--- src/rtl/memory_port_arbiter.sv ---
// Arbitrates one single-port memory between instruction fetch and load/store.
// Reads return a fixed latency later and are steered back by a tag pipeline.
module memory_port_arbiter #(
    parameter int XLEN            = 32,
    parameter int READ_LATENCY    = 2,
    parameter int MAX_DATA_STREAK = 4
) (
    input  logic            clk,
    input  logic            rst,
    input  logic            fetch_valid,
    output logic            fetch_ready,
    input  logic [XLEN-1:0] fetch_address,
    input  logic            fetch_flush,
    output logic            fetch_rsp_valid,
    output logic [XLEN-1:0] fetch_rsp_data,
    input  logic            data_valid,
    output logic            data_ready,
    input  logic            data_write_enable,
    input  logic [XLEN-1:0] data_address,
    input  logic [XLEN-1:0] data_write_data,
    output logic            data_rsp_valid,
    output logic [XLEN-1:0] data_rsp_data,
    output logic            mem_valid,
    output logic            mem_write_enable,
    output logic [XLEN-1:0] mem_address,
    output logic [XLEN-1:0] mem_write_data,
    input  logic [XLEN-1:0] mem_read_data
);

    // Handshake: a request transfers in any cycle where valid && ready; ready is
    // a combinational function of both valids and the streak counter only.

    logic [3:0]              streak;
    logic                    grant_fetch;
    logic                    grant_data;
    logic                    grant_read;
    logic [READ_LATENCY-1:0] tag_valid;
    logic [READ_LATENCY-1:0] tag_owner;
    logic [READ_LATENCY-1:0] tag_valid_live;
    logic                    last_valid;

    always_comb begin
        grant_fetch = 1'b0;
        grant_data  = 1'b0;
        if (!rst) begin
            if (fetch_valid && data_valid) begin
                if (streak == 4'(MAX_DATA_STREAK)) grant_fetch = 1'b1;
                else                               grant_data  = 1'b1;
            end else begin
                grant_fetch = fetch_valid;
                grant_data  = data_valid;
            end
        end
    end

    assign fetch_ready = grant_fetch;
    assign data_ready  = grant_data;
    assign grant_read  = grant_fetch || (grant_data && !data_write_enable);

    always_comb begin
        mem_valid        = 1'b0;
        mem_write_enable = 1'b0;
        mem_address      = '0;
        mem_write_data   = '0;
        if (grant_fetch) begin
            mem_valid   = 1'b1;
            mem_address = fetch_address;
        end else if (grant_data) begin
            mem_valid        = 1'b1;
            mem_write_enable = data_write_enable;
            mem_address      = data_address;
            mem_write_data   = data_write_data;
        end
    end

    // A data grant while fetch is waiting is by construction a contended one.
    always_ff @(posedge clk) begin
        if (rst) begin
            streak <= '0;
        end else if (grant_fetch || !fetch_valid) begin
            streak <= '0;
        end else if (grant_data) begin
            streak <= streak + 4'd1;
        end
    end

    // Flush kills fetch-owned entries in place, so the last stage is covered too.
    assign tag_valid_live = tag_valid & ~({READ_LATENCY{fetch_flush}} & ~tag_owner);

    always_ff @(posedge clk) begin
        if (rst) begin
            tag_valid <= '0;
            tag_owner <= '0;
        end else begin
            tag_valid[0] <= grant_read;
            tag_owner[0] <= grant_data;
            for (int i = 1; i < READ_LATENCY; i++) begin
                tag_valid[i] <= tag_valid_live[i-1];
                tag_owner[i] <= tag_owner[i-1];
            end
        end
    end

    assign last_valid      = tag_valid_live[READ_LATENCY-1] && !rst;
    assign fetch_rsp_valid = last_valid && !tag_owner[READ_LATENCY-1];
    assign data_rsp_valid  = last_valid &&  tag_owner[READ_LATENCY-1];
    assign fetch_rsp_data  = fetch_rsp_valid ? mem_read_data : '0;
    assign data_rsp_data   = data_rsp_valid  ? mem_read_data : '0;

endmodule

--- config.mk ---
export PLATFORM = ihp-sg13g2
export DESIGN_NAME = memory_port_arbiter
export DESIGN_NICKNAME = d
export VERILOG_FILES = /design/src/rtl/memory_port_arbiter.sv
export SDC_FILE = /design/constraint.sdc
export NUM_CORES = 1
export LEC_CHECK = 0
export BUFFER_PORTS_ARGS = -buffer_cell sg13g2_buf_1
export CAP_MARGIN = 10
export CORE_MARGIN = 20
export CORE_UTILIZATION = 30
export CTS_CLUSTER_DIAMETER = 40
export DETAILED_ROUTE_END_ITERATION = 8
export GPL_TIMING_DRIVEN = 0
export PLACE_DENSITY_LB_ADDON = 0.05
export SLEW_MARGIN = 40
export SYNTH_ARGS = -nofsm -noshare
export SYNTH_HDL_FRONTEND = slang
export SYNTH_SLANG_ARGS = --single-unit
--- constraint.sdc ---
create_clock -name clk -period 0.8 [get_ports clk]
set_input_delay 0.04 -clock clk [delete_from_list [all_inputs] [get_ports clk]]
set_output_delay 0.04 -clock clk [all_outputs]
set_load 0.05 [all_outputs]
==> reports/metrics.csv, run 1 <==
metric,value,unit
placementRows,24,
preCtsSetupSlack,-0.488,ns
postCtsHoldBufs,0,
ys_types,22,
cts_inserted_buffers,3,
cts_buffer_depth,2,
stopped_at,clock tree synthesis,
top_cell_type_s_share_of_synthesized_area,32.7,%
post_synth.cell_area_avg,10.6,um2
synth.yosys.seq_area_share,13.8,%
root_buffer,sg13g2_buf_4,
postSynthRegisterBits,8,
count_of_input_and_output_buffers,265,
outcome,aborted with a tool error,
globalplace.congestion,0.652,
post_synthesis_instance_area,2830,um2
ctsResizeCount,488,
die_h,137,um
cts_post_setup_buffers_inserted,19,
synth.area.top_cells,"sg13g2_and2_1 33%, sg13g2_nand3_1 21%, sg13g2_dfrbpq_1 14%, sg13g2_a21oi_1 12%, sg13g2_buf_8 5.8%",
synth-warning-count,1,
toolErrorMsg,[ERROR DPL-0033] detailed placement checks failed during check placement.,
initial_utilization,32.2,%
syn-instance-count,268,
io_pins,268,
hpwlAfterDp,13.1,mm
die-width,137,um
tritoncts_num_sinks,8,
yosysTopAreaCell,sg13g2_and2_1,
cts_max_level,1,
-- cell usage after synthesis --
cell             instances
sg13g2_and2_1          102
sg13g2_nand3_1          65
sg13g2_a21oi_1          36
sg13g2_buf_1            15
sg13g2_buf_2             8
sg13g2_dfrbpq_1          8
sg13g2_buf_8             7
sg13g2_nor2_1            7
sg13g2_nand2b_1          3
sg13g2_buf_4             2
sg13g2_inv_1             2
sg13g2_nor2b_1           2
sg13g2_o21ai_1           2
sg13g2_nand2_1           1
sg13g2_nand3b_1          1
sg13g2_nand4_1           1
sg13g2_nor2_2            1
sg13g2_nor3_1            1
sg13g2_or2_1             1
sg13g2_tiehi             1
sg13g2_xnor2_1           1
sg13g2_xor2_1            1
-- kinds of logic after synthesis --
logic type             share of synthesized area, %
AO/OA/AOI/OAI                                  12.2
XOR/XNOR                                       1.03
buffers and inverters                          13.7
flip-flops                                     13.8
other                                         0.256
AND/OR/NAND/NOR                                59.0
-- stage by stage --
stage / std cells / cell area (um2) / setup TNS [ns] / utilization [%] / hold WS [ns]
floorplan: 275 / 3370 / -6.76 / - / 0.111
global placement: 540 / 5300 / -26.40 / 60.2 / 0.200
detailed placement: 567 / 5490 / -43.87 / 62.4 / 0.204
==> inputs of run 2 (changes only) <==
Settings changed: CORE_UTILIZATION 30 to 22, CTS_CLUSTER_DIAMETER 40 to default, PLACE_DENSITY_LB_ADDON 0.05 to 0.15.
Clock period 0.8 ns to 1 ns, I/O delays scaled along.
==> run 2 against run 1 <==
  * The flow now finishes, with violations (setup timing)
  * Area after synthesis did not move
  * Synthesized cell count is the same
==> reports/metrics.csv, run 2 <==
metric,value,unit
outcome,"complete, but fails checks",
violated_checks,setup timing,
hpwlAfterDp,13.3,mm
total_of_endpoints_with_negative_setup_slack_in_the_final_report,121,
first_global_vias,3090,
grt_antenna_before_repair,0,
fill_cells,547,
p_switching,596,uW
timing_max_transition_violations_final,0,
groute.usage.overall,9.69,%
hold_path_depth,2,
largest_register_ff_count,4,
setup.worst_path.start_class,flop,
leakagePower,0.392,uW
yosysTopAreaCell,sg13g2_and2_1,
detail_route.first_pass.iterations,4,
critical_path_class,flop to output pin,
r2r_depth,9,
postCtsHoldBufs,0,
worstHoldEndpoint,tag_valid[1],
preCtsSetupSlack,-0.332,ns
setup_slack,-0.268,ns
root_buffer,sg13g2_buf_4,
globalplace.congestion,0.626,
drv.max_cap_violation_count,0,
fin_worst_hold_slack,0.0441,ns
initial_drc_count,109,
largestRegisters,"streak x4, tag_owner x2, tag_valid x2",
initial_utilization,22.9,%
crit-reg2reg-capture,tag_valid[0],
synthMostInstantiatedCell,sg13g2_and2_1,
finalWirelength,18.7,mm
top_register,streak,
remaining_drc_errors,0,
timing.critical_path.required,0.95,ns
timing.fmax,789,MHz
grt_pass1_wl,25.2,mm
synth_compound_gate_area_share,12.2,%
largest_net_degree_at_the_start_of_global_routing,9,
top_cell_type_s_share_of_synthesized_area,32.7,%
placementRows,29,
hold_viol_final,0,
simple_logic_cell_fraction_of_the_synthesized_area,59.0,%
switching_share,35.3,%
dominant_combinational_cell_family_by_area_after_synthesis,simple AND/OR/NAND/NOR gates,
post_synth_xor_area_fraction,1.03,%
cts_buffer_depth,2,
timing.clock.skew,0.00347,ns
vdd_ir_drop_max,0.00236,V
tightest_slew_margin_relative_to_the_limit,89.9,%
most_frequent_cells_in_the_layout,"171 x sg13g2_buf_1, 144 x sg13g2_buf_8, 74 x sg13g2_and2_1",
die-width,153,um
die_h,153,um
clock_tree_from_tritoncts,done,
post_synthesis_instance_area,2830,um2
layout.cells.most_common,sg13g2_buf_1,
synth-warning-count,1,
clock_power_share,10.9,%
worst_skew_late_latency,0.16,ns
route.metal4.wl,437,um
cts_inserted_buffers,3,
ant_nets,0,
cellPowerDensity,198,nW/um2
grt_overflow_total,0,
worst_case_register_to_register_setup_slack,-0.12,ns
drt-metal2-wl,10.8,mm
yosys-top-cells-count,"102 x sg13g2_and2_1, 65 x sg13g2_nand3_1, 36 x sg13g2_a21oi_1",
final_nets,732,
flow.area_growth_from_synthesis,202,%
timing.rr.start,streak[1],
cts_max_level,1,
crit_arrival,1.22,ns
worstHoldStart,fetch_flush,
cp_endpoint_kind,output pin,
final_period_minus_worst_setup_slack,1.27,ns
tapcell.inserted,0,
io_pins,268,
fanout_violations,0,
rsz0062_at_grt,true,
floorplan.core_area,12400,um2
min_path_type,input pin to flop,
wl_per_cell,31.3,um
fraction_of_final_layout_cells_sized_beyond_drive_strength_1,42.6,%
tritoncts_num_sinks,8,
cellInternalPower,1090,uW
synth.area.top_cells,"sg13g2_and2_1 33%, sg13g2_nand3_1 21%, sg13g2_dfrbpq_1 14%, sg13g2_a21oi_1 12%, sg13g2_buf_8 5.8%",
syn-instance-count,268,
ys_types,22,
synth.yosys.seq_area_share,13.8,%
route.metal3.wl,7.44,mm
seqPwrFrac,26.4,%
combinationalPowerShare,62.7,%
vias,3021,
share_of_synthesized_area_spent_on_multiplexers,0,%
final.period_utilization,127,%
die-area,23500,um2
post_synth.cell_area_avg,10.6,um2
count_of_input_and_output_buffers,265,
postSynthRegisterBits,8,
clock_pin_slew_reported_for_the_worst_setup_and_hold_paths_after_clock_tree_synthesis,0.03,ns
worst-path-max-fanout,8,
worst_slew_pin_slew,0.253,ns
yosys_most_used_dff,sg13g2_dfrbpq_1,
detail_route.vias_per_cell,5.07,
insertedDiodeCount,0,
run 2: power by group through the flow:
stage                     Clock, uW  Sequential (uW)  Combinational [uW]
final                           184              446                1060
after detailed placement          0              450                 682
after floorplan                   0              449                 434
after CTS                       191              446                1000
after global placement            0              450                 656
after global routing            205              446                1110
run 2: cell families after synthesis:
logic type | Yosys count
AOI/OAI and AO/OA | 38
xor gates and xnor gates | 2
other | 1
and+or+nand+nor | 185
buffers and inverters | 34
DFF | 8
run 2: through the flow:
step                instances  cell area [um2]  power, uW  TNS [ns]  utilization (%)
floorplan                 275             3060        883         0                -
global placement          540             4980       1110     -9.05             40.3
detailed placement        567             5180       1130    -21.12             41.9
CTS                       593             7990       1640    -15.15             64.6
global route              596             8550       1760    -25.99             69.2
finish                    596             8550       1690    -15.88             69.2
run 2: area by class of cell:
type	count	area (um2)	share of cell area [%]
buffer	29	575	6.73
clock buffer	3	43.5	0.509
inverter	2	12.7	0.149
multi-input combinational	225	2300	26.9
sequential	8	399	4.67
tie	8	58.1	0.679
timing repair buffer	321	5160	60.4
run 2: critical path, stage by stage (launching register included):
cell,delay (ns)
sg13g2_dfrbpq_2,0.21
sg13g2_or2_1,0.12
sg13g2_o21ai_1,0.10
sg13g2_buf_4,0.14
sg13g2_buf_8,0.09
sg13g2_buf_16,0.07
sg13g2_nand3_1,0.10
sg13g2_a21oi_2,0.11
sg13g2_buf_8,0.12
run 2: routing by layer:
metal   share of wire, %  track usage, %
Metal4               2.3           0.175
Metal2                58            26.0
Metal3                40            14.1
Metal5                 0               0
run 2: how the worst max path moves through the flow:
| stage | depth (start not counted) | slack [ns] | end | start |
|---|---|---|---|---|
| after CTS | 8 | -0.26 | mem_address[11] | streak[1] |
| after floorplan | 6 | 0.01 | mem_address[22] | streak[1] |
| after global placement | 7 | -0.16 | mem_address[30] | streak[1] |
| final | 8 | -0.27 | mem_address[25] | streak[1] |
| after global routing | 8 | -0.35 | mem_address[27] | streak[1] |
| after detailed placement | 8 | -0.33 | mem_address[23] | streak[1] |
run 2: repair_timing:
item / 4_1_cts / 5_1_grt
resized for setup: 445 / 74
setup buffers: 25 / 10
pin swaps: 66 / 26
setup endpoints to repair: 134 / 130
No activity file was read; power rests on OpenSTA's default activity.
==> inputs of run 3 (changes only) <==
Settings changed: SKIP_CTS_REPAIR_TIMING from default to 1.
==> run 3 against run 2 <==
  * The run still ends with setup timing unresolved
  * Non-clock buffer count down 4
  * Via count down 2.3%
  * Power shrank 2.6%
  * Global-route usage shrank 1.7 points
  * Worst hold slack better by 0.00074 ns
  * Sequential power about the same
  * Utilization shrank 2.7 points
  * Die area unchanged
  * Fmax decreased by 1.6%
==> reports/metrics.csv, run 3 (synthesis gave the netlist of run 2 again) <==
metric,value,unit
cp_endpoint_kind,output pin,
tritoncts_num_sinks,8,
flow.area_growth_from_synthesis,190,%
hold_viol_final,0,
largestRegisters,"streak x4, tag_owner x2, tag_valid x2",
timing.rr.start,streak[1],
tightest_slew_margin_relative_to_the_limit,89.8,%
setup.worst_path.start,streak[1],
r2r_depth,8,
tapcell.inserted,0,
top_register,streak,
grt_overflow_total,0,
timing_max_transition_violations_final,0,
final.period_utilization,129,%
clock_tree_from_tritoncts,done,
min_path_type,input pin to flop,
die-width,153,um
cts_inserted_buffers,3,
setup_slack,-0.288,ns
outcome,"complete, but fails checks",
detail_route.first_pass.iterations,4,
crit-reg2reg-capture,tag_valid[0],
timing.critical_path.required,0.95,ns
first_global_vias,2770,
fanout_violations,0,
die-area,23500,um2
cts_max_level,1,
worst_skew_late_latency,0.16,ns
fill_cells,576,
floorplan.core_area,12400,um2
die_h,153,um
setup_tns,-17.03,ns
layout.cells.most_common,sg13g2_buf_1,
timing.fmax,776,MHz
route.metal4.wl,324,um
root_buffer,sg13g2_buf_4,
most_frequent_cells_in_the_layout,"169 x sg13g2_buf_1, 137 x sg13g2_buf_8, 99 x sg13g2_and2_1",
worst_case_register_to_register_setup_slack,-0.05,ns
remaining_drc_errors,0,
grt_antenna_before_repair,0,
hpwlAfterDp,13.3,mm
placementRows,29,
initial_utilization,22.9,%
finalWirelength,17.7,mm
io_pins,268,
hold_path_depth,2,
route.metal3.wl,7.13,mm
grt_pass1_wl,21.1,mm
final_period_minus_worst_setup_slack,1.29,ns
initial_drc_count,112,
vias,2953,
crit_arrival,1.24,ns
preCtsSetupSlack,-0.332,ns
cts_buffer_depth,2,
globalplace.congestion,0.626,
clock_pin_slew_reported_for_the_worst_setup_and_hold_paths_after_clock_tree_synthesis,0.03,ns
fraction_of_final_layout_cells_sized_beyond_drive_strength_1,37.8,%
violated_checks,setup timing,
timing.clock.skew,0.00264,ns
drv.max_cap_violation_count,0,
cellPowerDensity,200,nW/um2
drt-metal2-wl,10.2,mm
ant_nets,0,
largest_register_ff_count,4,
rsz0062_at_grt,true,
wl_per_cell,29.8,um
groute.usage.overall,8.01,%
count_of_input_and_output_buffers,265,
worst-path-max-fanout,8,
detail_route.vias_per_cell,4.99,
largest_net_degree_at_the_start_of_global_routing,9,
vdd_ir_drop_max,0.00206,V
total_of_endpoints_with_negative_setup_slack_in_the_final_report,116,
critical_path_class,flop to output pin,
final_nets,728,
leakagePower,0.399,uW
insertedDiodeCount,0,
setup.worst_path.start_class,flop,
critical_path.endpoint,mem_address[24],
worst_slew_pin_slew,0.255,ns
[run 3: area by class of cell]
class,count,area [um2],area share [%]
tie cells,8,58.1,0.707
repair buffers,316,4900,59.7
inverters,2,10.9,0.133
plain buffers,30,555,6.76
clock buffers,3,43.5,0.530
flip-flops and latches,8,399,4.86
multi-input cells,225,2240,27.3
[run 3: how the worst min path moves through the flow]
stage                    to  slack [ns]        start
6_report       tag_valid[1]        0.04  fetch_flush
5_1_grt        tag_valid[1]        0.05  fetch_flush
4_1_cts        tag_valid[1]        0.05  fetch_flush
3_5_place_dp   tag_valid[1]        0.22  fetch_flush
3_3_place_gp   tag_valid[1]        0.21  fetch_flush
2_1_floorplan  tag_valid[1]        0.12  fetch_flush
[run 3: where the power goes]
group,switching [uW],total [uW],internal [uW]
Combinational,508,1020,509
Clock,73.2,183,110
Sequential,2.09,446,444
Total,583,1650,1060
[run 3: metal layers]
metal	vias up	part of all wire (%)	GRT usage [%]
Metal4	0	1.8	0
Metal3	70	40	12.8
Metal1	1535	-	-
Metal5	-	0	0
Metal2	1348	58	20.1
[run 3: metrics by stage]
step                instances  utilization [%]  hold slack [ns]  cell area (um2)  power (uW)
global route              592             66.4           0.0472             8210        1720
CTS                       570             42.2           0.0468             5220        1320
detailed placement        567             41.9            0.222             5180        1130
finish                    592             66.4           0.0448             8210        1650
global placement          540             40.3            0.215             4980        1110
floorplan                 275                -            0.121             3060         883
[run 3: critical path, cell delays in order, from the launching register on]
cell	delay (ns)
sg13g2_dfrbpq_2	0.21
sg13g2_or2_1	0.13
sg13g2_o21ai_1	0.10
sg13g2_buf_4	0.14
sg13g2_buf_8	0.09
sg13g2_buf_16	0.07
sg13g2_nand3_1	0.11
sg13g2_a21oi_2	0.12
sg13g2_buf_8	0.11
